### src/rtl/storage_pkg.sv
// Shared types and request-field helpers for the storage read-service stage.
// A request word is {core_number, addr}.
package storage_pkg;

  // Service FSM states
  typedef enum logic [1:0] {
    S_IDLE  = 2'd0,
    S_ISSUE = 2'd1,
    S_WAIT  = 2'd2,
    S_RESP  = 2'd3
  } state_e;

  localparam int NUM_W  = 4;
  localparam int ADDR_W = 8;
  localparam int REQ_W  = NUM_W + ADDR_W;

  // Core number field of a request word
  function automatic logic [NUM_W-1:0] req_num(input logic [REQ_W-1:0] req);
    return req[REQ_W-1:ADDR_W];
  endfunction

  // Storage address field of a request word
  function automatic logic [ADDR_W-1:0] req_addr(input logic [REQ_W-1:0] req);
    return req[ADDR_W-1:0];
  endfunction

endpackage

### src/rtl/storage_req_fifo.sv
// Synchronous request FIFO with registered full flag and occupancy count.
// The head entry is read asynchronously so the server can pop and latch it
// in the same cycle. A push while full is ignored.
module storage_req_fifo #(
  parameter int DEPTH = 8,
  parameter int WIDTH = 12
) (
  input  logic                     clk,
  input  logic                     rst,
  input  logic                     push,
  input  logic                     pop,
  input  logic [WIDTH-1:0]         wr_data,
  output logic [WIDTH-1:0]         rd_data,
  output logic                     full,
  output logic                     empty,
  output logic [$clog2(DEPTH):0]   count
);

  localparam int PTR_W = $clog2(DEPTH);
  localparam int CNT_W = PTR_W + 1;

  logic [WIDTH-1:0] mem_q [DEPTH];
  logic [PTR_W-1:0] wr_ptr_q, wr_ptr_d;
  logic [PTR_W-1:0] rd_ptr_q, rd_ptr_d;
  logic [CNT_W-1:0] count_q, count_d;
  logic             full_q, full_d;
  logic             do_push, do_pop;

  assign do_push = push && !full_q;
  assign do_pop  = pop && (count_q != '0);

  // Pointer and occupancy bookkeeping; pointers wrap naturally (power-of-two depth)
  always_comb begin
    wr_ptr_d = wr_ptr_q;
    rd_ptr_d = rd_ptr_q;
    count_d  = count_q;
    if (do_push) wr_ptr_d = wr_ptr_q + PTR_W'(1);
    if (do_pop)  rd_ptr_d = rd_ptr_q + PTR_W'(1);
    case ({do_push, do_pop})
      2'b10:   count_d = count_q + CNT_W'(1);
      2'b01:   count_d = count_q - CNT_W'(1);
      default: count_d = count_q;
    endcase
    full_d = (count_d == CNT_W'(DEPTH));
  end

  // State registers
  always_ff @(posedge clk) begin
    if (rst) begin
      wr_ptr_q <= '0;
      rd_ptr_q <= '0;
      count_q  <= '0;
      full_q   <= 1'b0;
    end else begin
      wr_ptr_q <= wr_ptr_d;
      rd_ptr_q <= rd_ptr_d;
      count_q  <= count_d;
      full_q   <= full_d;
    end
  end

  // Storage array write; contents need no reset since pointers gate validity
  always_ff @(posedge clk) begin
    if (do_push) mem_q[wr_ptr_q] <= wr_data;
  end

  assign rd_data = mem_q[rd_ptr_q];
  assign full    = full_q;
  assign empty   = (count_q == '0);
  assign count   = count_q;

endmodule

### src/rtl/storage_req_server.sv
// Shared read-service stage: queues {core_number, addr} requests, performs
// one storage read at a time and returns the data with a one-hot txn_done.
// Optional macro STORAGE_REQ_BYPASS_EN lets a request arriving at an idle,
// empty block skip the FIFO and issue one cycle earlier.
module storage_req_server #(
  parameter int DEPTH       = 8,
  parameter int NUM_CORES   = 4,
  parameter int ADDR_W      = 8,
  parameter int DATA_W      = 32,
  parameter int NUM_W       = 4,
  parameter int MEM_LATENCY = 2
) (
  input  logic                     clk,
  input  logic                     rst,
  input  logic                     req_wr,
  input  logic [NUM_W+ADDR_W-1:0]  req_data,
  output logic                     req_full,
  output logic [$clog2(DEPTH):0]   req_count,
  output logic                     mem_en,
  output logic [ADDR_W-1:0]        mem_addr,
  input  logic [DATA_W-1:0]        mem_rdata,
  output logic [DATA_W-1:0]        rsp_data,
  output logic [NUM_CORES-1:0]     txn_done,
  output logic                     err_overflow,
  output logic                     err_badnum
);

  import storage_pkg::*;

  localparam int                 LAT_W    = (MEM_LATENCY > 1) ? $clog2(MEM_LATENCY) : 1;
  localparam logic [LAT_W-1:0]   LAT_LOAD = LAT_W'(MEM_LATENCY - 1);
  localparam logic [NUM_W-1:0]   MAX_NUM  = NUM_W'(NUM_CORES);

`ifdef STORAGE_REQ_BYPASS_EN
  localparam bit BYPASS_EN = 1'b1;
`else
  localparam bit BYPASS_EN = 1'b0;
`endif

  state_e                  state_q, state_d;
  logic [NUM_W-1:0]        num_q, num_d;
  logic [LAT_W-1:0]        lat_q, lat_d;
  logic                    mem_en_q, mem_en_d;
  logic [ADDR_W-1:0]       mem_addr_q, mem_addr_d;
  logic [DATA_W-1:0]       rsp_q, rsp_d;
  logic [NUM_CORES-1:0]    txn_q, txn_d;
  logic                    ovf_q, ovf_d;
  logic                    bad_q, bad_d;

  logic                    fifo_push, fifo_pop, fifo_empty;
  logic [NUM_W+ADDR_W-1:0] fifo_rd, head;
  logic                    take, bypass;

  storage_req_fifo #(
    .DEPTH (DEPTH),
    .WIDTH (NUM_W + ADDR_W)
  ) u_fifo (
    .clk     (clk),
    .rst     (rst),
    .push    (fifo_push),
    .pop     (fifo_pop),
    .wr_data (req_data),
    .rd_data (fifo_rd),
    .full    (req_full),
    .empty   (fifo_empty),
    .count   (req_count)
  );

  // Service FSM: pick up a request, issue the read, wait out the latency, respond
  always_comb begin
    state_d    = state_q;
    num_d      = num_q;
    lat_d      = lat_q;
    mem_addr_d = mem_addr_q;
    rsp_d      = rsp_q;
    bad_d      = bad_q;
    mem_en_d   = 1'b0;
    fifo_pop   = 1'b0;
    take       = 1'b0;
    bypass     = 1'b0;
    head       = fifo_rd;
    case (state_q)
      S_IDLE: begin
        if (BYPASS_EN && fifo_empty && req_wr) begin
          bypass = 1'b1;
          take   = 1'b1;
          head   = req_data;
        end else if (!fifo_empty) begin
          fifo_pop = 1'b1;
          take     = 1'b1;
        end
        if (take) begin
          // Unknown requesters are dropped without touching storage
          if (req_num(head) == '0 || req_num(head) > MAX_NUM) begin
            bad_d = 1'b1;
          end else begin
            num_d      = req_num(head);
            mem_addr_d = req_addr(head);
            mem_en_d   = 1'b1;
            state_d    = S_ISSUE;
          end
        end
      end
      S_ISSUE: begin
        lat_d   = LAT_LOAD;
        state_d = S_WAIT;
      end
      S_WAIT: begin
        if (lat_q == '0) begin
          rsp_d   = mem_rdata;
          state_d = S_RESP;
        end else begin
          lat_d = lat_q - LAT_W'(1);
        end
      end
      S_RESP:  state_d = S_IDLE;
      default: state_d = S_IDLE;
    endcase
    // A write while full is dropped even if a pop happens in the same cycle
    fifo_push = req_wr && !bypass;
    ovf_d     = ovf_q || (req_wr && req_full);
  end

  // One-hot completion, raised for the cycle the FSM sits in RESP
  for (genvar gi = 0; gi < NUM_CORES; gi++) begin : g_done
    assign txn_d[gi] = (state_d == S_RESP) && (num_q == NUM_W'(gi + 1));
  end

  // State registers; reset abandons any in-flight read
  always_ff @(posedge clk) begin
    if (rst) begin
      state_q    <= S_IDLE;
      num_q      <= '0;
      lat_q      <= '0;
      mem_en_q   <= 1'b0;
      mem_addr_q <= '0;
      rsp_q      <= '0;
      txn_q      <= '0;
      ovf_q      <= 1'b0;
      bad_q      <= 1'b0;
    end else begin
      state_q    <= state_d;
      num_q      <= num_d;
      lat_q      <= lat_d;
      mem_en_q   <= mem_en_d;
      mem_addr_q <= mem_addr_d;
      rsp_q      <= rsp_d;
      txn_q      <= txn_d;
      ovf_q      <= ovf_d;
      bad_q      <= bad_d;
    end
  end

  assign mem_en       = mem_en_q;
  assign mem_addr     = mem_addr_q;
  assign rsp_data     = rsp_q;
  assign txn_done     = txn_q;
  assign err_overflow = ovf_q;
  assign err_badnum   = bad_q;

endmodule

### config.mk
export PLATFORM = ihp-sg13g2
export DESIGN_NAME = storage_req_server
export DESIGN_NICKNAME = d
export VERILOG_FILES = /design/src/rtl/storage_pkg.sv /design/src/rtl/storage_req_fifo.sv /design/src/rtl/storage_req_server.sv
export SDC_FILE = /design/constraint.sdc
export NUM_CORES = 1
export LEC_CHECK = 0
export CELL_PAD_IN_SITES_DETAIL_PLACEMENT = 0
export CELL_PAD_IN_SITES_GLOBAL_PLACEMENT = 1
export CORE_MARGIN = 20
export CORE_UTILIZATION = 50
export CTS_CLUSTER_DIAMETER = 120
export DETAILED_ROUTE_END_ITERATION = 16
export DONT_BUFFER_PORTS = 1
export GPL_ROUTABILITY_DRIVEN = 0
export PLACE_DENSITY_LB_ADDON = 0.1
export RECOVER_POWER = 100
export SLEW_MARGIN = 20
export SYNTH_ARGS = -nofsm -noshare
export SYNTH_HDL_FRONTEND = slang
export SYNTH_SLANG_ARGS = --single-unit
### constraint.sdc
create_clock -name clk -period 1.8 [get_ports clk]
set_clock_uncertainty 0.15 [all_clocks]
set_input_delay 0.18 -clock clk [delete_from_list [all_inputs] [get_ports clk]]
set_output_delay 0.18 -clock clk [all_outputs]
set_load 0.01 [all_outputs]
### ihp-sg13g2_excerpts/config.mk
# Excerpt of ihp-sg13g2/config.mk
# The design's config.mk overrides what is set with ?=.
export DONT_USE_CELLS += \
sg13g2_lgcp_1 \
sg13g2_sighold \
sg13g2_slgcp_1 \
sg13g2_dfrbp_2
export CORE_MARGIN ?= 17.5
export PLACE_DENSITY ?= 0.65
export MIN_ROUTING_LAYER    ?= Metal2
export MAX_ROUTING_LAYER    ?= Metal5
### ihp-sg13g2_excerpts/tech.lef
# Excerpt of ihp-sg13g2/lef/sg13g2_tech.lef
LAYER Metal2
  TYPE ROUTING ;
  DIRECTION VERTICAL ;
  PITCH 0.48 ;
  WIDTH 0.20 ;
END Metal2
LAYER Metal3
  TYPE ROUTING ;
  DIRECTION HORIZONTAL ;
  PITCH 0.42 ;
  WIDTH 0.20 ;
END Metal3
LAYER Metal4
  TYPE ROUTING ;
  DIRECTION VERTICAL ;
  PITCH 0.48 ;
  WIDTH 0.20 ;
END Metal4
LAYER Metal5
  TYPE ROUTING ;
  DIRECTION HORIZONTAL ;
  PITCH 0.42 ;
  WIDTH 0.20 ;
END Metal5
# Excerpt of ihp-sg13g2/lef/sg13g2_stdcell.lef
SITE CoreSite
  CLASS CORE ;
  SIZE 0.48 BY 3.78 ;
END CoreSite
### ihp-sg13g2_excerpts/setRC.tcl
# Excerpt of ihp-sg13g2/setRC.tcl
# kohm/um and pF/um, for estimates until the routed wires are extracted.
set_layer_rc -layer Metal2 -resistance 2.53519E-03 -capacitance 1.69121E-04
set_layer_rc -layer Metal3 -resistance 1.54329E-03 -capacitance 1.82832E-04
set_layer_rc -layer Metal4 -resistance 6.31424E-04 -capacitance 1.66454E-04
set_layer_rc -layer Metal5 -resistance 6.84051E-04 -capacitance 8.57431E-05
set_wire_rc -signal -resistance 2.07259E-03 -capacitance 1.73072E-04
set_wire_rc -clock -resistance 2.48603E-03 -capacitance 1.44812E-04
### ihp-sg13g2_excerpts/cells.lib
/* Parts of the Liberty data used for synthesis and timing (excerpt, values as in the source).
   Cells: for some kinds of gate, the type with the most total area after synthesis. It also covers
   part of the worst setup path after layout. Some of that path's arcs have their delay table, with
   only the index points near the path's slews and loads. Of an arc's conditions, only those that
   set its delay on the path are kept. The other tables are samples, cut to their first index
   points. Everything else is left out. */
/* ihp-sg13g2/lib/sg13g2_stdcell_typ_1p20V_25C.lib */
library (sg13g2_stdcell_typ_1p20V_25C) {
  delay_model : table_lookup;
  capacitive_load_unit (1,pf);
  leakage_power_unit : "1pW";
  time_unit : "1ns";
  voltage_unit : "1V";
  nom_temperature : 25;
  nom_voltage : 1.2;
  operating_conditions (sg13g2_stdcell_typ_1p20V_25C) {
    process : 1;
    temperature : 25;
    voltage : 1.2;
  }
  lu_table_template (TIMING_DELAY_7x7ds1) {
    variable_1 : input_net_transition;
    variable_2 : total_output_net_capacitance;
  }
  power_lut_template (passive_POWER_7x1ds1) {
    variable_1 : input_transition_time;
  }
  cell (sg13g2_a21oi_1) {
    area : 9.072;
    cell_leakage_power : 114.477;
    pin (Y) {
      direction : "output";
      function : "!((A1*A2)+B1)";
    }
    pin (A1) {
      direction : "input";
      capacitance : 0.00301392;
      rise_capacitance : 0.00298592;
      fall_capacitance : 0.00304192;
    }
    pin (A2) {
      direction : "input";
      capacitance : 0.00304949;
      rise_capacitance : 0.00309582;
      fall_capacitance : 0.00300316;
    }
    pin (B1) {
      direction : "input";
      capacitance : 0.00287829;
      rise_capacitance : 0.0029488;
      fall_capacitance : 0.00280779;
    }
  }
  cell (sg13g2_buf_1) {
    area : 7.2576;
    cell_leakage_power : 110.317;
    pin (X) {
      direction : "output";
      function : "A";
    }
    pin (A) {
      direction : "input";
      capacitance : 0.00226339;
      rise_capacitance : 0.00229273;
      fall_capacitance : 0.00223405;
    }
  }
  cell (sg13g2_buf_2) {
    area : 9.072;
    pin (X) {
      direction : "output";
      function : "A";
      timing () {
        related_pin : "A";
        timing_sense : positive_unate;
        timing_type : combinational;
        cell_fall (TIMING_DELAY_7x7ds1) {
          index_1 ("0.0186, 0.0966");
          index_2 ("0.0468, 0.078");
          values ( \
            "0.122568, 0.157706", \
            "0.160149, 0.195372" \
          );
        }
      }
    }
    pin (A) {
      direction : "input";
      capacitance : 0.00261926;
      rise_capacitance : 0.002663;
      fall_capacitance : 0.00257552;
    }
  }
  cell (sg13g2_dfrbpq_1) {
    area : 48.9888;
    cell_leakage_power : 510.516;
    pin (Q) {
      direction : "output";
      function : "IQ";
      timing () {
        related_pin : "CLK";
        timing_sense : non_unate;
        timing_type : rising_edge;
        cell_rise (TIMING_DELAY_7x7ds1) {
          index_1 ("0.0186, 0.0966");
          index_2 ("0.039, 0.0648");
          values ( \
            "0.264872, 0.336742", \
            "0.303134, 0.374646" \
          );
        }
      }
    }
    pin (CLK) {
      direction : "input";
      capacitance : 0.00276968;
      rise_capacitance : 0.00296935;
      fall_capacitance : 0.00253673;
      internal_power () {
        rise_power (passive_POWER_7x1ds1) {
          index_1 ("0.0186, 0.0966, 0.174");
          values ( \
            "0.0110468, 0.0106605, 0.0106869" \
          );
        }
      }
    }
    pin (D) {
      direction : "input";
      capacitance : 0.00141962;
      rise_capacitance : 0.00140953;
      fall_capacitance : 0.00142972;
    }
    pin (RESET_B) {
      direction : "input";
      capacitance : 0.00508666;
      rise_capacitance : 0.00509659;
      fall_capacitance : 0.00507838;
    }
    ff (IQ,IQN) {
      clear : "RESET_B'";
      clocked_on : "CLK";
      next_state : "D";
    }
  }
  cell (sg13g2_mux2_1) {
    area : 18.144;
    cell_leakage_power : 246.339;
    pin (X) {
      direction : "output";
      function : "(!S*A0)+(S*A1)";
      timing () {
        related_pin : "S";
        timing_sense : negative_unate;
        timing_type : combinational;
        when : "(A0 * !A1)";
        cell_rise (TIMING_DELAY_7x7ds1) {
          index_1 ("0.0186, 0.0966");
          index_2 ("0.001, 0.0234");
          values ( \
            "0.115562, 0.184804", \
            "0.148863, 0.218209" \
          );
        }
      }
    }
    pin (A0) {
      direction : "input";
      capacitance : 0.00278055;
      rise_capacitance : 0.00282301;
      fall_capacitance : 0.00273808;
    }
    pin (A1) {
      direction : "input";
      capacitance : 0.00288461;
      rise_capacitance : 0.0029269;
      fall_capacitance : 0.00284232;
    }
    pin (S) {
      direction : "input";
      capacitance : 0.00505031;
      rise_capacitance : 0.00509659;
      fall_capacitance : 0.00500403;
    }
  }
  cell (sg13g2_mux2_2) {
    area : 19.9584;
    pin (X) {
      direction : "output";
      function : "(!S*A0)+(S*A1)";
      timing () {
        related_pin : "A0";
        timing_sense : positive_unate;
        timing_type : combinational;
        cell_fall (TIMING_DELAY_7x7ds1) {
          index_1 ("0.0186, 0.0966, 0.174");
          index_2 ("0.001, 0.0468, 0.078");
          values ( \
            "0.117344, 0.205617, 0.244768", \
            "0.150593, 0.239095, 0.278648", \
            "0.178231, 0.268842, 0.30834" \
          );
        }
      }
    }
    pin (A0) {
      direction : "input";
      capacitance : 0.00277208;
      rise_capacitance : 0.00281155;
      fall_capacitance : 0.0027326;
    }
    pin (A1) {
      direction : "input";
      capacitance : 0.00287527;
      rise_capacitance : 0.00291488;
      fall_capacitance : 0.00283566;
    }
    pin (S) {
      direction : "input";
      capacitance : 0.00504218;
      rise_capacitance : 0.0050886;
      fall_capacitance : 0.00499575;
    }
  }
  cell (sg13g2_nand2_1) {
    area : 7.2576;
    cell_leakage_power : 81.2456;
    pin (Y) {
      direction : "output";
      function : "!(A*B)";
    }
    pin (A) {
      direction : "input";
      capacitance : 0.00288593;
      rise_capacitance : 0.00292764;
      fall_capacitance : 0.00284422;
    }
    pin (B) {
      direction : "input";
      capacitance : 0.00297812;
      rise_capacitance : 0.00309603;
      fall_capacitance : 0.0028602;
    }
  }
  cell (sg13g2_nand3b_1) {
    area : 12.7008;
    pin (Y) {
      direction : "output";
      function : "!(!A_N*B*C)";
      timing () {
        related_pin : "A_N";
        timing_sense : positive_unate;
        timing_type : combinational;
        cell_fall (TIMING_DELAY_7x7ds1) {
          index_1 ("0.0186, 0.0966");
          index_2 ("0.001, 0.0234");
          values ( \
            "0.0761481, 0.214057", \
            "0.107709, 0.245637" \
          );
        }
      }
    }
    pin (A_N) {
      direction : "input";
      capacitance : 0.00222256;
      rise_capacitance : 0.00225252;
      fall_capacitance : 0.00219259;
    }
    pin (B) {
      direction : "input";
      capacitance : 0.00297309;
      rise_capacitance : 0.00307879;
      fall_capacitance : 0.00286738;
    }
    pin (C) {
      direction : "input";
      capacitance : 0.00298984;
      rise_capacitance : 0.00311115;
      fall_capacitance : 0.00286853;
    }
  }
  cell (sg13g2_or2_1) {
    area : 9.072;
    pin (X) {
      direction : "output";
      function : "(A+B)";
      timing () {
        related_pin : "B";
        timing_sense : positive_unate;
        timing_type : combinational;
        cell_fall (TIMING_DELAY_7x7ds1) {
          index_1 ("0.0186, 0.0966");
          index_2 ("0.001, 0.0234");
          values ( \
            "0.0860163, 0.150795", \
            "0.117977, 0.183621" \
          );
        }
      }
    }
    pin (A) {
      direction : "input";
      capacitance : 0.00246875;
      rise_capacitance : 0.0024593;
      fall_capacitance : 0.00247819;
    }
    pin (B) {
      direction : "input";
      capacitance : 0.00229712;
      rise_capacitance : 0.00234896;
      fall_capacitance : 0.00224527;
    }
  }
}
# Use of the excerpt's cells after synthesis
[synth_cell_usage]
columns = ["lib_cell", "n", "total_area_um2"]
rows = [
  ["dfrbpq_1", 164, 8034.2],
  ["mux2_1", 109, 1977.7],
  ["nand2_1", 82, 595.1],
  ["a21oi_1", 49, 444.5],
  ["buf_1", 32, 232.2],
  ["buf_2", 12, 108.9],
  ["or2_1", 5, 45.4],
  ["mux2_2", 2, 39.9],
  ["nand3b_1", 2, 25.4],
  ["types not in the excerpt (22)", 118, 1952.3],
  ["total", 575, 13455.6],
]

# Cell delays on the worst setup path of the routed design
# Loads are pin plus wire capacitance. Wire resistance can move a delay away from a plain table lookup.
[layout_path_start]
kind = "reg-to-reg"
launch_clk_at_ns = 0.3708
[layout_path_arcs]
columns = ["lib_cell", "pins", "edges", "input_wire_delay_ns", "in_slew_ns", "load_cap_pF", "arc_delay_ns", "t_out_ns"]
rows = [
  ["dfrbpq_1", "CLK -> Q", "rise -> rise", 0.0000, 0.0282, 0.0398, 0.2716, 0.6423],
  ["mux4_1", "S0 -> X", "rise -> fall", 0.0004, 0.1662, 0.0075, 0.2804, 0.9231],
  ["mux2_2", "A0 -> X", "fall -> fall", 0.0001, 0.0517, 0.0142, 0.1569, 1.0802],
  ["nand3b_1", "A_N -> Y", "fall -> fall", 0.0002, 0.0518, 0.0032, 0.1031, 1.1834],
  ["mux2_1", "A0 -> X", "fall -> fall", 0.0000, 0.0559, 0.0163, 0.1634, 1.3468],
  ["or2_1", "B -> X", "fall -> fall", 0.0002, 0.0743, 0.0097, 0.1342, 1.4813],
  ["buf_2", "A -> X", "fall -> fall", 0.0001, 0.0467, 0.0491, 0.1381, 1.6194],
  ["mux2_1", "S -> X", "fall -> rise", 0.0012, 0.0843, 0.0024, 0.1479, 1.7685],
]
[layout_capture]
arrival_time_ns = 1.7686
required_ns = 1.9002
slack_ns = 0.1316

==> results by group <==
Status
  – Status: finished, violations left
  – Failing checks: fanout limit

Setup path
  – Delay-heaviest family, CP: multiplexers
  – Max FO, Critical Path: 8
  – Slowest CP cell: mux4_1
  – Most used cell, CP: mux2_1
  – Setup crit start kind: register
  – Crit Path Class: register to register
  – Slowest stage delay, CP: 0.28 ns
  – Critical-path cell list: mux4_1, mux2_2, nand3b_1, mux2_1, or2_1, buf_2, mux2_1
  – Crit end category: register
  – Critical Path RT: 1.90 ns
  – Critical Path AT: 1.77 ns
  – Buf+Inv Stages, Crit Path: 1

Drt
  – Drc violations: 0
  – Vias post-DR: 4614
  – Antenna viol nets, final: 0
  – Via-to-Cell Ratio: 5.51
  – DRT iter0 DRCs: 166
  – Routed wire length on Metal4: 130 µm
  – Routed length on Metal3: 10.7 mm
  – First-pass iteration count of the detailed router: 4
  – Metal2 Routed Length: 12.7 mm
  – WL per Instance: 28.1 µm
  – Total Wirelength: 23.5 mm

Clock network
  – Clk buf depth: 3
  – CTS Buf Count: 49
  – Num Clock Sinks: 164
  – Clk pin slew, worst setup/hold paths: 0.03 ns
  – TritonCTS clock tree: built
  – Worst skew pair latency: 0.37 ns
  – Setup Buffers After CTS: 0
  – H-tree depth: 5
  – Root buf cell: buf_8

Finish
  – FILL cells: 1193
  – Commonest cells after routing, fill and taps aside: 164 x tiehi, 163 x dfrbpq_1, 110 x mux2_1
  – Commonest non-fill, non-tap cell in the layout: tiehi
  – Core Util, Final: 0.645
  – Post-layout nets: 882
  – Final instance area: 0.0168 mm²
  – Synth-to-Final Area Change: 24.5%
  – Ant. Diodes: 0
  – Share of layout cells above drive strength 1: 0.0717

Global routing
  – Largest net degree at the start of global routing: 69
  – Vias in the first global route: 5022
  – Initial antenna violation count: 0
  – Total Routing Usage GR: 0.0743
  – Remaining Overflow, GRT: 0
  – Global-route wire length before repair: 35.4 mm

Die
  – Die area: 0.0416 mm²
  – Core Rows: 42
  – IO Count: 99
  – Die Wd: 204 µm
  – Tapcell Cnt: 0
  – DIE HEIGHT: 204 µm
  – Core area: 0.0260 mm²
  – Starting density of the core: 0.518

STA
  – Max-fanout violation count: 1
  – Period Utilization, post-route: 0.927
  – Final hold vios: 0
  – Slew Limit Fails: 0
  – Setup slack after layout: 0.132 ns
  – Setup TNS: 0 ns
  – Setup-failing EPs final: 0
  – RSZ-0062 raised after global routing: no
  – Relative slew slack: 0.825
  – Period minus WS final: 1.67 ns
  – Worst Tran Pin Value: 0.438 ns
  – Highest clock rate: 0.599 GHz

Power
  – Sw Ratio: 0.201
  – Sw Pwr: 2590 µW
  – Pwr/cell area: 768 mW/mm²
  – Clock power frac: 0.296
  – Tot Pwr: 12900 µW
  – Logic gate share of total power: 0.170
  – Leak Pwr: 0.699 µW
  – Sequential cell fraction of total power: 0.533
  – P_int: 10300 µW
  – Peak supply drop: 12400 µV

Synth
  – Synthesized instance count: 575
  – YS warnings: 1
  – Mapped Area: 0.0135 mm²
  – Syn avg cell area: 23.4 µm²
  – Register area share after synthesis: 0.597
  – Seq cells post-synth: 164
  – Synth unique cells: 31

Placed design
  – Hpwl dp: 17.0 mm
  – Port Buf Inserts: 0
  – Placed cell areas: 0.0144 mm²
  – Worst slack, placed: 0.0785 ns

Hold path
  – Type of the tightest min-delay check: primary input to register

Job
  – Max_cap viols: 0
-- registers in the layout, indices dropped and copies added (netlist names), named ones only --
register and count:
err_badnum 1, err_overflow 1, lat_q 1, mem_addr 8, mem_en 1, num_q 4, rsp_data 32, state_q 2
txn_done 4, u_fifo.count 4, u_fifo.full 1, u_fifo.mem_q 96, u_fifo.rd_ptr_q 3, u_fifo.wr_ptr_q 3
-- logic make-up after synthesis --
logic type,after synthesis,share of synthesized area
AND/OR/NAND/NOR,158,0.0960
XOR/XNOR,8,0.00863
multiplexers,135,0.218
other,1,0.000539
flip-flops,164,0.597
buffers and inverters,56,0.0438
AO/OA/AOI/OAI,53,0.0360
-- through the flow --
stage                     instances  hold slack (ns)
after floorplan                 738            0.109
after global placement          726            0.112
after detailed placement        726            0.118
after CTS                       825           0.0567
after global routing            837           0.0562
final                           837           0.0784
-- Yosys cell counts --
library cell    n  area, µm²
xor2_1          2       29.0
inv_1           4       21.8
tiehi           1       7.26
buf_8           2       47.2
nor2b_1        15        136
nand4_1         1       10.9
mux4_1         24        914
and2_1          2       18.1
dfrbpq_1      164       8030
buf_2          12        109
and4_1          1       14.5
buf_1          32        232
or3_1           1       12.7
a21o_1          1       12.7
or4_1           3       43.5
xnor2_1         6       87.1
nor2_1         19        138
or2_1           5       45.4
nor4_1          2       21.8
nand3_1         5       45.4
mux2_2          2       39.9
o21ai_1         3       27.2
nand2b_1       14        127
buf_4           3       43.5
nand3b_1        2       25.4
buf_16          3        136
nand2_1        82        595
nor3_1          5       45.4
mux2_1        109       1980
and3_1          1       12.7
a21oi_1        49        445
-- area by class of cell --
class	instances	area, µm²	area share
clock inverter	4	21.8	0.00130
inverter	4	21.8	0.00130
tie	164	1190	0.0710
clock buffer	49	1500	0.0898
sequential	164	8040	0.480
timing repair buffer	98	1160	0.0691
multi-input combinational	354	4830	0.288
-- metal layers --
layer | vias up | global-route usage | share of wire
Metal1 | 2500 | - | -
Metal2 | 2079 | 0.183 | 0.54
Metal3 | 35 | 0.121 | 0.45
Metal4 | 0 | 0 | 0.0055
Metal5 | - | 0 | 0
-- worst paths after layout --
path / startpoint / endpoint / slack [ns] / cells after the start
setup reg to reg: register / mem_addr[5]$_SDFFE_PP0P_ / 0.13 / 7
setup / recovery: register / mem_addr[5]$_SDFFE_PP0P_ / 0.13 / 7
hold / removal: rst / rsp_data[9]$_SDFFE_PP0P_ / 0.08 / 2
hold reg to reg: num_q[1]$_SDFFE_PP0P_ / txn_done[0]$_SDFF_PP0_ / 0.15 / 1
-- power groups by stage --
stage | combinational [µW] | sequential (µW) | clock (µW)
final | 2190 | 6860 | 3810
after global routing | 2410 | 6960 | 4040
after CTS | 2210 | 6880 | 3870
after detailed placement | 2080 | 6920 | 0
after global placement | 2040 | 6890 | 0
after floorplan | 1960 | 6670 | 0
-- timing repair --
action,4_1_cts,5_1_grt
hold endpoints to repair,164,0
gates resized for setup,0,3
setup endpoints to repair,0,12
hold buffers,46,0
No activity file was read; power rests on OpenSTA's default activity.
